File: config.mk
export PLATFORM = asap7
export DESIGN_NAME = ysyx_23060236_rd_arbiter
export DESIGN_NICKNAME = d
export VERILOG_FILES = /design/src/rtl/ysyx_23060236_rd_arbiter.sv
export SDC_FILE = /design/constraint.sdc
export NUM_CORES = 1
export LEC_CHECK = 0
export BUFFER_PORTS_ARGS = -buffer_cell BUFx2_ASAP7_75t_R
export CORE_ASPECT_RATIO = 0.9
export CORE_MARGIN = 1
export CORE_UTILIZATION = 35
export CORNER = TC
export DETAILED_ROUTE_END_ITERATION = 12
export PLACE_DENSITY = 0.79
export SYNTH_ARGS = -nofsm -noshare
export SYNTH_HDL_FRONTEND = slang
export SYNTH_SLANG_ARGS = --single-unit
File: constraint.sdc
# times in ps, capacitances in fF
create_clock -name clock -period 360 [get_ports clock]
set_input_delay 36 -clock clock [delete_from_list [all_inputs] [get_ports clock]]
set_output_delay 36 -clock clock [all_outputs]
set_load 5 [all_outputs]
File: src/rtl/ysyx_23060236_rd_arbiter.sv
// Two-master (IFU burst / LSU single) AXI4 read-channel arbiter onto one slave port.
// One transaction owns the port from AR handshake through the final R beat; ties go round-robin.
module ysyx_23060236_rd_arbiter #(
  parameter int ADDR_W = 32,
  parameter int DATA_W = 32
) (
  input  logic              clock,
  input  logic              reset,
  // IFU
  input  logic [ADDR_W-1:0] ifu_araddr,
  input  logic              ifu_arvalid,
  output logic              ifu_arready,
  input  logic [1:0]        ifu_arburst,
  input  logic [3:0]        ifu_arlen,
  output logic [DATA_W-1:0] ifu_rdata,
  output logic [1:0]        ifu_rresp,
  output logic              ifu_rlast,
  output logic              ifu_rvalid,
  input  logic              ifu_rready,
  // LSU
  input  logic [ADDR_W-1:0] lsu_araddr,
  input  logic              lsu_arvalid,
  output logic              lsu_arready,
  input  logic [2:0]        lsu_arsize,
  output logic [DATA_W-1:0] lsu_rdata,
  output logic [1:0]        lsu_rresp,
  output logic              lsu_rvalid,
  input  logic              lsu_rready,
  // Slave
  output logic [ADDR_W-1:0] out_araddr,
  output logic              out_arvalid,
  input  logic              out_arready,
  output logic [1:0]        out_arburst,
  output logic [3:0]        out_arlen,
  output logic [2:0]        out_arsize,
  input  logic [DATA_W-1:0] out_rdata,
  input  logic [1:0]        out_rresp,
  input  logic              out_rlast,
  input  logic              out_rvalid,
  output logic              out_rready,
  output logic              proto_err
);

  typedef enum logic [1:0] {StIdle, StAr, StRData} state_e;

  state_e      r_state;
  state_e      w_state_nxt;
  logic        r_owner_lsu;
  logic        r_last_lsu;
  logic [3:0]  r_arlen;
  logic [3:0]  r_beat_cnt;
  logic        r_proto_err;

  logic        w_req;
  logic        w_grant_lsu;
  logic        w_rready_sel;
  logic        w_beat;

  assign w_req        = ifu_arvalid | lsu_arvalid;
  // On a tie the master that did not win last time gets the port.
  assign w_grant_lsu  = lsu_arvalid & (~ifu_arvalid | ~r_last_lsu);
  assign w_rready_sel = r_owner_lsu ? lsu_rready : ifu_rready;
  assign w_beat       = (r_state == StRData) & out_rvalid & w_rready_sel;

  assign ifu_rdata = out_rdata;
  assign ifu_rresp = out_rresp;
  assign ifu_rlast = out_rlast;
  assign lsu_rdata = out_rdata;
  assign lsu_rresp = out_rresp;
  assign proto_err = r_proto_err;

  always_ff @(posedge clock) begin
    if (reset) begin
      r_state     <= StIdle;
      r_owner_lsu <= 1'b0;
      r_last_lsu  <= 1'b0;
      r_arlen     <= 4'd0;
      r_beat_cnt  <= 4'd0;
      r_proto_err <= 1'b0;
    end else begin
      r_state <= w_state_nxt;
      if (r_state == StIdle && w_req) begin
        r_owner_lsu <= w_grant_lsu;
        r_last_lsu  <= w_grant_lsu;
        r_arlen     <= w_grant_lsu ? 4'd0 : ifu_arlen;
      end
      if (r_state == StAr && out_arready) begin
        r_beat_cnt <= 4'd0;
      end
      if (w_beat) begin
        r_beat_cnt <= r_beat_cnt + 4'd1;
        // Early rlast, or the expected final beat arriving without rlast.
        if (out_rlast != (r_beat_cnt == r_arlen)) begin
          r_proto_err <= 1'b1;
        end
      end
    end
  end

  always_comb begin
    w_state_nxt = r_state;
    out_arvalid = 1'b0;
    out_araddr  = '0;
    out_arburst = 2'b00;
    out_arlen   = 4'd0;
    out_arsize  = 3'd0;
    ifu_arready = 1'b0;
    lsu_arready = 1'b0;
    ifu_rvalid  = 1'b0;
    lsu_rvalid  = 1'b0;
    out_rready  = 1'b0;
    unique case (r_state)
      StIdle: begin
        if (w_req) begin
          w_state_nxt = StAr;
        end
      end
      StAr: begin
        out_arvalid = 1'b1;
        if (r_owner_lsu) begin
          out_araddr  = lsu_araddr;
          out_arburst = 2'b01;
          out_arlen   = 4'd0;
          out_arsize  = lsu_arsize;
          lsu_arready = out_arready;
        end else begin
          out_araddr  = ifu_araddr;
          out_arburst = ifu_arburst;
          out_arlen   = ifu_arlen;
          out_arsize  = 3'b010;
          ifu_arready = out_arready;
        end
        if (out_arready) begin
          w_state_nxt = StRData;
        end
      end
      StRData: begin
        out_rready = w_rready_sel;
        if (r_owner_lsu) begin
          lsu_rvalid = out_rvalid;
        end else begin
          ifu_rvalid = out_rvalid;
        end
        if (w_beat && out_rlast) begin
          w_state_nxt = StIdle;
        end
      end
      default: w_state_nxt = StIdle;
    endcase
  end

endmodule

==> results of run 1 <==
state kept, by name, indices dropped and copies added (netlist names):
| signal | cells |
|---|---|
| proto_err | 1 |
| r_arlen | 4 |
| r_beat_cnt | 4 |
| r_last_lsu | 1 |
| r_state | 2 |
synth_stat cells (2+ instances only):
master,count
OA211x2,4
DFFHQNx1,12
AND3x1,12
NOR3x1,2
BUFx2,85
BUFx6f,3
NOR2x1,11
BUFx3,2
AOI221x1,4
INVx1,8
XOR2x2,4
AND2x2,74
AND4x1,2
AO21x1,37
OA21x2,8
worst max-delay path: stages (launching register included):
cell,delay [ps]
DFFHQNx1,56
BUFx3,50
AND2x4,38
AO21x2,41
AND3x1,26
BUFx2,27
cell families (layout without fill, tap and decap cells):
| kind of cell | Yosys count | after routing |
|---|---|---|
| buf+inv | 98 | 147 |
| compound gates | 57 | 57 |
| flops | 12 | 12 |
| simple gates | 107 | 107 |
| xor+xnor | 4 | 4 |
worst max-delay path by stage:
stage | startpoint | end | slack, ps | depth (start not counted)
floorplan | r_state[1]$_SDFFE_PP0P_ | out_araddr[18] | 115 | 5
global placement | r_last_lsu$_SDFFE_PP0P_ | out_rready | 89 | 5
detailed placement | r_last_lsu$_SDFFE_PP0P_ | out_rready | 86 | 5
CTS | r_last_lsu$_SDFFE_PP0P_ | out_rready | 37 | 5
global route | r_last_lsu$_SDFFE_PP0P_ | out_rready | 28 | 5
finish | r_last_lsu$_SDFFE_PP0P_ | out_rready | 43 | 5
power groups by stage:
stage,registers (W),logic (W),clock network [W]
finish,0.0000438,0.000118,0.0000273
detailed placement,0.0000455,0.000119,0
floorplan,0.0000444,0.000123,0
global route,0.0000440,0.000123,0.0000290
CTS,0.0000438,0.000119,0.0000272
global placement,0.0000454,0.000118,0
per-layer routing:
layer	vias to the layer above	part of all wire [%]	track usage (%)	routed length, µm
M6	2	1.2	0.913	8
M3	186	41	11.9	272
M4	145	17	5.83	116
M2	1056	32	12.6	211
M7	-	0	0	0
M1	929	-	-	-
M5	32	9.0	2.90	60
stage by stage:
stage / setup slack [ps] / area, µm²
3_5_place_dp: 86.1 / 31.7
3_3_place_gp: 89.5 / 31.7
4_1_cts: 36.5 / 32.0
6_report: 42.7 / 32.1
5_1_grt: 27.9 / 32.1
2_1_floorplan: 115 / 26.9
final cells by class:
cell class	count	area [µm²]	share of cell area [%]
Clock buffer	4	0.335	1.04
Sequential cell	12	3.50	10.9
Timing Repair Buffer	135	9.96	31.0
Inverter	8	0.350	1.09
Tap cell	60	1.75	5.45
Multi-Input combinational cell	168	16.2	50.5
==> flow_summary.rst, run 1 <==
.. list-table::
   :header-rows: 1

   * - Metric
     - Value
   * - Final Hold Slack
     - 16.8 ps
   * - N_diodes
     - 0
   * - Share of flip-flops with an asynchronous set or reset after synthesis
     - 0%
   * - Gate count after technology mapping
     - 278
   * - Std cell rows
     - 30
   * - Max Clk Rate
     - 3150 MHz
   * - Detail Route Antenna Nets
     - 0
   * - Total wire length
     - 669 µm
   * - Post-CTS Setup Repair Bufs
     - 0
   * - Non-filler instance count after layout
     - 387
   * - Buffer depth of the longest clock path
     - 2
   * - R2R Path End
     - r_beat_cnt[3]$_SDFFE_PP0P_
   * - Largest family of logic cells by synthesized area
     - simple AND/OR/NAND/NOR gates
   * - Detailed-route wire length per cell
     - 1.73 µm
   * - Vertical die dimension
     - 10.3 µm
   * - Die Span X
     - 11.2 µm
   * - Clock latency on the worst-skew pair
     - 42 ps
   * - Number of resized instances in the post-cts repair step
     - 0
   * - Placer's final routability congestion estimate
     - 0.557
   * - Worst path required time
     - 324 ps
   * - Number of buffers created by CTS
     - 3
   * - Netlist cell types
     - 25
   * - VDD IR max
     - 1.16 mV
   * - Warning count from the yosys run
     - 1
   * - Unrepaired setup endpoints after global routing
     - no
   * - Initial DRC Count
     - 61
   * - CP Max Fanout
     - 44
   * - Vias after detailed routing
     - 2350
   * - Sum of overflow across all layers after global routing
     - 0
   * - # placed instances
     - 382
   * - Root buf cell
     - BUFx2
   * - Aggregate global-route resource usage
     - 6.79%
   * - DRC viols
     - 0
   * - Leading cell types by total area after synthesis
     - AND2x2 24%, BUFx2 23%, DFFHQNx1 13%
   * - # IOs
     - 233
   * - # port buffers
     - 130
   * - Critical path arrival
     - 281 ps
   * - Worst Hold Endpoint
     - r_state[1]$_SDFFE_PP0P_
   * - Wire length of the first global-routing pass
     - 1.04 mm
   * - Outcome
     - completed
   * - Pwr Total
     - 0.000189 W
   * - Flop pwr share
     - 23.1%
   * - Critical register-to-register path startpoint
     - r_last_lsu$_SDFFE_PP0P_
   * - Clock-pin slew on the worst setup and hold paths
     - 24 ps
   * - Simple-Gate Fraction of Synth Area
     - 35.9%
   * - Number of cells on the worst hold path
     - 3
   * - Flop and latch count out of synthesis
     - 12
   * - Worst hold path type
     - primary input to flop
   * - Internal power consumption
     - 0.000114 W
   * - Cell accounting for the most synthesized area
     - AND2x2
   * - Critical Setup Path Class
     - flop to output pin
   * - Setup Viol. Count Final
     - 0
   * - Area Growth Syn to Fin
     - 19.5%
   * - Area fraction of the dominant cell type after synthesis
     - 24.1%
   * - Fraction of synthesized cell area in xor and xnor cells
     - 2.39%
   * - Total negative slack for setup checks
     - 0 ps
   * - Net total in the final layout
     - 444
   * - CTS Sinks
     - 12
   * - Startpoint class of the critical path
     - flop
   * - Mean post-synth cell area
     - 0.0967 µm²
   * - Final slew viol count
     - 0
   * - DRT Pass-1 Iters
     - 2
   * - Hold Startpoint
     - reset
   * - Vias per std cell
     - 6.07
   * - Max-Cap Viols
     - 0
   * - H-tree levels
     - 1
   * - Clock power share
     - 14.4%
   * - Critical Path Sink Type
     - output pin
   * - Number of hold buffers added after CTS
     - 0
   * - Initial Util
     - 36.1%
   * - Core ar.
     - 74.4 µm²
   * - R2R Setup Slk
     - 98 ps
   * - Slew at the pin with the worst max-slew slack
     - 108 ps
   * - Number of global-route vias before repair
     - 2321
   * - Crit share post-route
     - 88.2%
   * - Sequential area share after synthesis
     - 13.0%
   * - Max transition margin
     - 66.1%
   * - Time the worst path needs with I/O delays and setup
     - 317 ps
   * - Pin count of the biggest net entering global routing
     - 45
   * - Netlist area before placement
     - 26.9 µm²
   * - Main flop type after synthesis
     - DFFHQNx1
   * - Share of post-route cells with drive strength above 1
     - 71.3%
   * - Combinational power share
     - 62.5%
   * - LEAKAGE
     - 30.6 nW
   * - Worst clock skew on the final layout
     - 3.29 ps
   * - Util after Layout
     - 43.2%
   * - DIE AREA
     - 116 µm²
   * - CTS tree
     - done
   * - Post-DP HPWL
     - 563 µm
   * - Adder-cell area share of the yosys netlist
     - 0%
   * - Leading cell types in the layout, fill and taps excluded
     - 134 x BUFx2, 74 x AND2x2, 37 x AO21x1
   * - Switch share
     - 39.9%
   * - R2r worst-path depth
     - 5
   * - Count of endpoints failing hold in the final timing report
     - 0
   * - Nets in the synthesized netlist
     - 394
   * - Fraction of the mapped netlist area in compound gates
     - 22.1%
   * - Total of fill cells in the finished design
     - 408
   * - Ratio of total power to cell area
     - 5900 mW/mm²
   * - Net Switching
     - 0.0000755 W
   * - Most common library cell in the layout ignoring fill and taps
     - BUFx2
(Power assumes the default switching activity.)
==> inputs of run 2 (changes only) <==
==> constraint.sdc (replaced) <==
# times in ps, capacitances in fF
create_clock -name clock -period 315 [get_ports clock]
set_input_delay 31.5 -clock clock [delete_from_list [all_inputs] [get_ports clock]]
set_output_delay 31.5 -clock clock [all_outputs]
set_load 0.5 [all_outputs]
==> run 2 against run 1 <==
Compared with the run above: utilization is essentially flat; count of clock-buffer cells in the layout shrank 1; final area is essentially flat; via count grew 0.85%; worst setup slack lost 14 ps; non-clock buffer count grew 1; largest power group unchanged.
==> flow_summary.rst, run 2 (synthesis gave the netlist of run 1 again) <==
.. list-table::
   :header-rows: 1

   * - Metric
     - Value
   * - Outcome
     - completed (unchanged)
   * - Critical Path Sink Type
     - output pin (unchanged)
   * - Crit share post-route
     - 91.0%
   * - Die Span X
     - 11.2 µm (unchanged)
   * - Critical register-to-register path startpoint
     - r_last_lsu$_SDFFE_PP0P_ (unchanged)
   * - Vias after detailed routing
     - 2370 (was 2350)
   * - Count of endpoints failing hold in the final timing report
     - 0 (unchanged)
   * - H-tree levels
     - 1 (unchanged)
   * - Std cell rows
     - 30 (unchanged)
   * - # port buffers
     - 130 (unchanged)
   * - Max transition margin
     - 73.6% (was 66.1%)
   * - Final slew viol count
     - 0 (unchanged)
   * - Initial Util
     - 36.1% (unchanged)
   * - Ratio of total power to cell area
     - 5750 mW/mm² (was 5900 mW/mm²)
   * - Hold Startpoint
     - reset (unchanged)
   * - Number of cells on the worst hold path
     - 3 (unchanged)
   * - Setup Viol. Count Final
     - 0 (unchanged)
   * - R2R Setup Slk
     - 73 ps (was 98 ps)
   * - Area Growth Syn to Fin
     - 19.4% (was 19.5%)
   * - Startpoint class of the critical path
     - flop (unchanged)
   * - Critical path arrival
     - 255 ps (was 281 ps)
   * - DRT Pass-1 Iters
     - 4 (was 2)
   * - Critical Setup Path Class
     - flop to output pin (unchanged)
   * - Initial DRC Count
     - 75 (was 61)
   * - M2 wire length
     - 218 µm (was 211 µm)
   * - Clock-pin slew on the worst setup and hold paths
     - 23 ps (was 24 ps)
   * - Net total in the final layout
     - 445 (was 444)
   * - Number of buffers created by CTS
     - 3 (unchanged)
   * - R2r worst-path depth
     - 5 (unchanged)
   * - Placer's final routability congestion estimate
     - 0.554 (was 0.557)
   * - R2R Path End
     - r_beat_cnt[3]$_SDFFE_PP0P_ (unchanged)
   * - Vias per std cell
     - 6.12 (was 6.07)
   * - CTS tree
     - done (unchanged)
   * - # IOs
     - 233 (unchanged)
   * - Slew at the pin with the worst max-slew slack
     - 84.5 ps (was 108 ps)
   * - Number of global-route vias before repair
     - 2285 (was 2321)
   * - CTS Sinks
     - 12 (unchanged)
   * - VDD IR max
     - 1.16 mV (about the same)
   * - Most common library cell in the layout ignoring fill and taps
     - BUFx2 (unchanged)
   * - Core ar.
     - 74.4 µm² (unchanged)
   * - Total negative slack for setup checks
     - 0 ps (unchanged)
   * - Detail Route Antenna Nets
     - 0 (unchanged)
   * - Final standard cell area without fillers
     - 32.1 µm² (about the same)
   * - Highest metal layer with signal wires
     - M6
   * - N_diodes
     - 0 (unchanged)
   * - Unrepaired setup endpoints after global routing
     - no (unchanged)
   * - Buffer depth of the longest clock path
     - 2 (unchanged)
   * - Wire length of the first global-routing pass
     - 1.03 mm (was 1.04 mm)
   * - Clock latency on the worst-skew pair
     - 41 ps (was 42 ps)
   * - Total wire length
     - 677 µm (was 669 µm)
   * - Worst clock skew on the final layout
     - 3.15 ps (was 3.29 ps)
   * - DIE AREA
     - 116 µm² (unchanged)
   * - Sum of overflow across all layers after global routing
     - 0 (unchanged)
   * - Registers with the most flip-flops
     - r_arlen: 4 flops, r_beat_cnt: 4 flops, r_state: 2 flops (unchanged)
   * - Time the worst path needs with I/O delays and setup
     - 286 ps
   * - Share of post-route cells with drive strength above 1
     - 71.3% (unchanged)
   * - LEAKAGE
     - 30.6 nW (about the same)
   * - Pin count of the biggest net entering global routing
     - 45 (unchanged)
   * - CP Max Fanout
     - 29 (was 44)
   * - Max Clk Rate
     - 3490 MHz
   * - Aggregate global-route resource usage
     - 6.78% (was 6.79%)
   * - Placement Cell Area
     - 31.8 µm² (was 31.7 µm²)
   * - Root buf cell
     - BUFx2 (unchanged)
   * - Worst path required time
     - 284 ps (was 324 ps)
   * - Util after Layout
     - 43.1% (was 43.2%)
   * - Post-DP HPWL
     - 565 µm (was 563 µm)
   * - Worst hold path type
     - primary input to flop (unchanged)
   * - M3 wire length
     - 272 µm (unchanged)
   * - M4 layer wire length in the routed design
     - 111 µm (was 116 µm)
   * - Leading cell types in the layout, fill and taps excluded
     - 134 x BUFx2, 74 x AND2x2, 37 x AO21x1 (unchanged)
   * - Detailed-route wire length per cell
     - 1.75 µm (was 1.73 µm)
   * - Max-Cap Viols
     - 0 (unchanged)
   * - DRC viols
     - 0 (unchanged)
   * - Vertical die dimension
     - 10.3 µm (unchanged)
   * - Worst Hold Endpoint
     - r_state[1]$_SDFFE_PP0P_ (unchanged)
-- run 2: cell types whose count changed in the layout (fill, tap and decap cells not counted) --
cell    previous run  this run
BUFx4f             1         0
BUFx3              3         4
-- run 2: power breakdown --
group / total (W) / internal (W) / switching (W)
clock: 0.0000243 / 0.00000984 / 0.0000144
combinational: 0.000110 / 0.0000664 / 0.0000434
sequential: 0.0000502 / 0.0000479 / 0.00000235
-- run 2: worst max-delay path: stages, from the launching register on --
cell and delay, ps:
DFFHQNx1 62, INVx1 30, NOR2x1 22, BUFx3 42, AND2x2 34, BUFx2 18
-- run 2: layout make-up --
class,count,area [µm²]
fill,414,42.3
multi-input combinational,168,16.2
timing repair buffer,136,10.0
sequential,12,3.50
tap,60,1.75
inverter,8,0.350
clock buffer,3,0.219
-- run 2: worst max path at each step --
stage                                       start                     end  slack [ps]
after CTS                 r_last_lsu$_SDFFE_PP0P_              out_rready          27
after global routing      r_state[1]$_SDFFE_PP0P_          out_araddr[19]          17
after floorplan           r_state[1]$_SDFFE_PP0P_          out_araddr[18]          96
after detailed placement  r_state[1]$_SDFFE_PP0P_  proto_err$_SDFFE_PP0P_          75
after global placement    r_last_lsu$_SDFFE_PP0P_  proto_err$_SDFFE_PP0P_          77
final                     r_state[1]$_SDFFE_PP0P_          out_araddr[19]          29
-- run 2: repair_timing --
action | CTS | global route
setup buffers | 0 | 0
hold buffers | 1 | 0
resized for setup | 0 | 0
hold endpoints to repair | 1 | 0
-- run 2: per-layer routing --
metal,vias to the layer above,global-route usage (%)
M2,1070,13.2
M3,192,11.4
M5,30,3.47
M6,0,0.913
M1,930,-
M4,148,5.16
M7,-,0
-- run 2: metrics by stage --
step	hold slack, ps	setup slack (ps)	cells	power (W)
after floorplan	26.2	96.0	278	0.000141
after global placement	46.0	77.3	383	0.000161
after detailed placement	46.2	75.3	383	0.000162
after CTS	13.9	27.1	387	0.000185
after global routing	13.9	16.8	387	0.000191
final	14.5	28.5	387	0.000184
==> inputs of run 3 (changes only) <==
--- a/config.mk
+++ b/config.mk
@@ -8,10 +8,10 @@
 export BUFFER_PORTS_ARGS = -buffer_cell BUFx2_ASAP7_75t_R
 export CORE_ASPECT_RATIO = 0.9
 export CORE_MARGIN = 1
-export CORE_UTILIZATION = 35
+export CORE_UTILIZATION = 37
 export CORNER = TC
 export DETAILED_ROUTE_END_ITERATION = 12
-export PLACE_DENSITY = 0.79
+export PLACE_DENSITY = 0.83
 export SYNTH_ARGS = -nofsm -noshare
 export SYNTH_HDL_FRONTEND = slang
 export SYNTH_SLANG_ARGS = --single-unit
==> run 3 against run 2 <==
Compared with the run above: die area down 4.4%; worst hold slack got worse by 1.1 ps; critical path depth is the same; clock skew is 0.47 ps lower; final cell count shrank 0.26%; register-to-register slack about the same; utilization is 2.9 points higher; first-iteration DRC count fell by 73%; flip-flop and latch count unchanged; count of clock-buffer cells in the layout increased by 1.
==> flow_summary.rst, run 3 (synthesis gave the netlist of run 1 again) <==
.. list-table::
   :header-rows: 1

   * - Metric
     - Value
   * - Outcome
     - completed (unchanged)
   * - Post-Place Setup Slack
     - 61.4 ps (was 75.3 ps)
   * - Aggregate global-route resource usage
     - 6.94% (was 6.78%)
   * - Detail Route Antenna Nets
     - 0 (unchanged)
   * - Bufs and invs on worst path
     - 3 (unchanged)
   * - Core ar.
     - 69.8 µm² (was 74.4 µm²)
   * - Leading cell types in the layout, fill and taps excluded
     - 134 x BUFx2, 74 x AND2x2, 37 x AO21x1 (unchanged)
   * - M3 wire length
     - 254 µm (was 272 µm)
   * - R2R Setup Slk
     - 73 ps (about the same)
   * - Placer's final routability congestion estimate
     - 0.540 (was 0.554)
   * - Number of buffers created by CTS
     - 3 (unchanged)
   * - Non-filler instance count after layout
     - 386 (was 387)
   * - Critical Setup Path Class
     - flop to output pin (unchanged)
   * - Area used by multi-input combinational logic
     - 16.2 µm² (unchanged)
   * - Worst-path cell with the longest stage delay
     - DFFHQNx2 (was DFFHQNx1)
   * - R2r worst-path depth
     - 4 (was 5)
   * - Post-CTS Setup Repair Bufs
     - 0 (unchanged)
   * - Most common library cell in the layout ignoring fill and taps
     - BUFx2 (unchanged)
   * - Total wire length
     - 649 µm (was 677 µm)
   * - Ordered cell list for the critical path
     - INVx1 -> BUFx3 -> AO21x1 -> AND2x2 -> BUFx2 (was INVx1 -> NOR2x1 -> BUFx3 -> AND2x2 -> BUFx2)
   * - Buffer depth of the longest clock path
     - 2 (unchanged)
   * - Total negative slack for setup checks
     - 0 ps (unchanged)
   * - Post-DP HPWL
     - 546 µm (was 565 µm)
   * - Pin count of the biggest net entering global routing
     - 37 (was 45)
   * - Root buf cell
     - BUFx2 (unchanged)
   * - Setup Viol. Count Final
     - 0 (unchanged)
   * - Initial DRC Count
     - 20 (was 75)
   * - Die Span X
     - 11.0 µm (was 11.2 µm)
   * - Area occupied by registers
     - 3.51 µm² (was 3.50 µm²)
   * - R2R Path End
     - proto_err$_SDFFE_PP0P_ (was r_beat_cnt[3]$_SDFFE_PP0P_)
   * - VDD IR max
     - 1.43 mV (was 1.16 mV)
   * - CTS tree
     - done (unchanged)
   * - # port buffers
     - 130 (unchanged)
   * - LEAKAGE
     - 30.7 nW (was 30.6 nW)
   * - Net total in the final layout
     - 445 (unchanged)
   * - Family of cells with the greatest summed delay on the critical path
     - buffers and inverters (unchanged)
   * - Worst clock skew on the final layout
     - 2.68 ps (was 3.15 ps)
   * - Vias per std cell
     - 5.97 (was 6.12)
   * - Critical Path Sink Type
     - output pin (unchanged)
   * - Internal power consumption
     - 0.000129 W (was 0.000124 W)
   * - Number of cells on the worst hold path
     - 3 (unchanged)
   * - Worst hold path type
     - primary input to flop (unchanged)
   * - DIE AREA
     - 111 µm² (was 116 µm²)
   * - Vertical die dimension
     - 10.1 µm (was 10.3 µm)
   * - DRC viols
     - 0 (unchanged)
   * - Ratio of total power to cell area
     - 5940 mW/mm² (was 5750 mW/mm²)
   * - Util after Layout
     - 46.0% (was 43.1%)
   * - N_diodes
     - 0 (unchanged)
   * - Clock latency on the worst-skew pair
     - 42 ps (was 41 ps)
   * - Critical path arrival
     - 269 ps (was 255 ps)
   * - Std cell rows
     - 29 (was 30)
   * - CTS Sinks
     - 12 (unchanged)
   * - Count of endpoints failing hold in the final timing report
     - 0 (unchanged)
   * - Critical register-to-register path startpoint
     - r_state[1]$_SDFFE_PP0P_ (was r_last_lsu$_SDFFE_PP0P_)
   * - M4 layer wire length in the routed design
     - 98 µm (was 111 µm)
   * - Worst setup slack after layout
     - 14.2 ps (was 28.5 ps)
   * - CP Max Fanout
     - 36 (was 29)
   * - Wire length of the first global-routing pass
     - 1.01 mm (was 1.03 mm)
   * - Max-Cap Viols
     - 0 (unchanged)
   * - # IOs
     - 233 (unchanged)
   * - Initial Util
     - 38.5% (was 36.1%)
   * - Number of global-route vias before repair
     - 2359 (was 2285)
   * - Hold Startpoint
     - reset (unchanged)
   * - Time the worst path needs with I/O delays and setup
     - 301 ps (was 286 ps)
   * - Switch share
     - 32.1% (was 32.6%)
   * - Clock-pin slew on the worst setup and hold paths
     - 25 ps (was 23 ps)
   * - Area Growth Syn to Fin
     - 19.4% (about the same)
   * - Total of fill cells in the finished design
     - 391 (was 414)
   * - # placed instances
     - 381 (was 383)
   * - Vias after detailed routing
     - 2306 (was 2370)
   * - Combinational power share
     - 56.8% (was 59.6%)
   * - Sum of overflow across all layers after global routing
     - 0 (unchanged)
   * - Unrepaired setup endpoints after global routing
     - no (unchanged)
   * - Worst Hold Endpoint
     - r_state[1]$_SDFFE_PP0P_ (unchanged)
   * - Worst path required time
     - 284 ps (about the same)
   * - Biggest cell delay along the critical path
     - 79 ps (was 62 ps)
   * - Max Clk Rate
     - 3320 MHz (was 3490 MHz)
   * - Net Switching
     - 0.0000611 W (was 0.0000602 W)
   * - M2 wire length
     - 214 µm (was 218 µm)
   * - Crit share post-route
     - 95.5% (was 91.0%)
   * - Final slew viol count
     - 0 (unchanged)
   * - DRT Pass-1 Iters
     - 3 (was 4)
   * - H-tree levels
     - 1 (unchanged)
   * - Slew at the pin with the worst max-slew slack
     - 85.5 ps (was 84.5 ps)
   * - Max transition margin
     - 73.3% (was 73.6%)
   * - Startpoint class of the critical path
     - flop (unchanged)
   * - Detailed-route wire length per cell
     - 1.68 µm (was 1.75 µm)
   * - Registers with the most flip-flops
     - r_arlen: 4 flops, r_beat_cnt: 4 flops, r_state: 2 flops (unchanged)
   * - Share of post-route cells with drive strength above 1
     - 71.6% (was 71.3%)
   * - Flop pwr share
     - 26.7% (was 27.2%)
   * - Clock power share
     - 16.5% (was 13.2%)
==> run 3: layout make-up <==
cell class              count  area share (%)
multi-input cells         168            50.5
inverters                   8            1.09
clock buffers               4            1.04
repair buffers            136            31.1
well taps                  58            5.27
flip-flops and latches     12            10.9
==> run 3: per-stage QoR <==
step	hold WS [ps]	power, W	cell area, µm²
after global routing	13.8	0.000198	32.1
after floorplan	26.2	0.000141	26.9
after CTS	12.6	0.000192	32.1
final	13.4	0.000191	32.1
after global placement	46.0	0.000160	31.7
after detailed placement	46.0	0.000162	31.7
==> run 3: tightest hold or removal path: stages <==
cell and delay [ps]:
BUFx2 13, BUFx2 17, AOI21x1 9
==> run 3: power groups by stage <==
stage,clock (W),sequential [W],combinational (W)
after CTS,0.0000317,0.0000508,0.000109
after detailed placement,0,0.0000527,0.000109
after global routing,0.0000329,0.0000511,0.000114
after global placement,0,0.0000526,0.000108
final,0.0000314,0.0000509,0.000108
after floorplan,0,0.0000508,0.0000903
==> run 3: per-layer routing <==
layer,up-vias,global-route usage (%),share of wire [%]
M2,1045,12.5,33
M1,931,-,-
M6,0,1.04,1.1
M5,43,4.48,11
M3,163,12.1,39
M7,-,0,0
M4,124,4.89,15
==> run 3: worst max-delay path by stage <==
| stage | startpoint | endpoint | cells after the start | slack [ps] |
|---|---|---|---|---|
| 2_1_floorplan | r_state[1]$_SDFFE_PP0P_ | out_araddr[18] | 5 | 96 |
| 3_3_place_gp | r_last_lsu$_SDFFE_PP0P_ | out_araddr[19] | 5 | 65 |
| 3_5_place_dp | r_last_lsu$_SDFFE_PP0P_ | out_araddr[0] | 5 | 61 |
| 4_1_cts | r_last_lsu$_SDFFE_PP0P_ | out_araddr[27] | 5 | 11 |
| 5_1_grt | r_last_lsu$_SDFFE_PP0P_ | out_araddr[31] | 5 | 4 |
| 6_report | r_last_lsu$_SDFFE_PP0P_ | out_araddr[19] | 5 | 14 |
==> run 3: what timing repair did <==
action,in CTS,in global routing
endpoints found under the setup margin,0,26
endpoints found under the hold margin,1,0
hold buffers,1,0
resized for setup,0,1
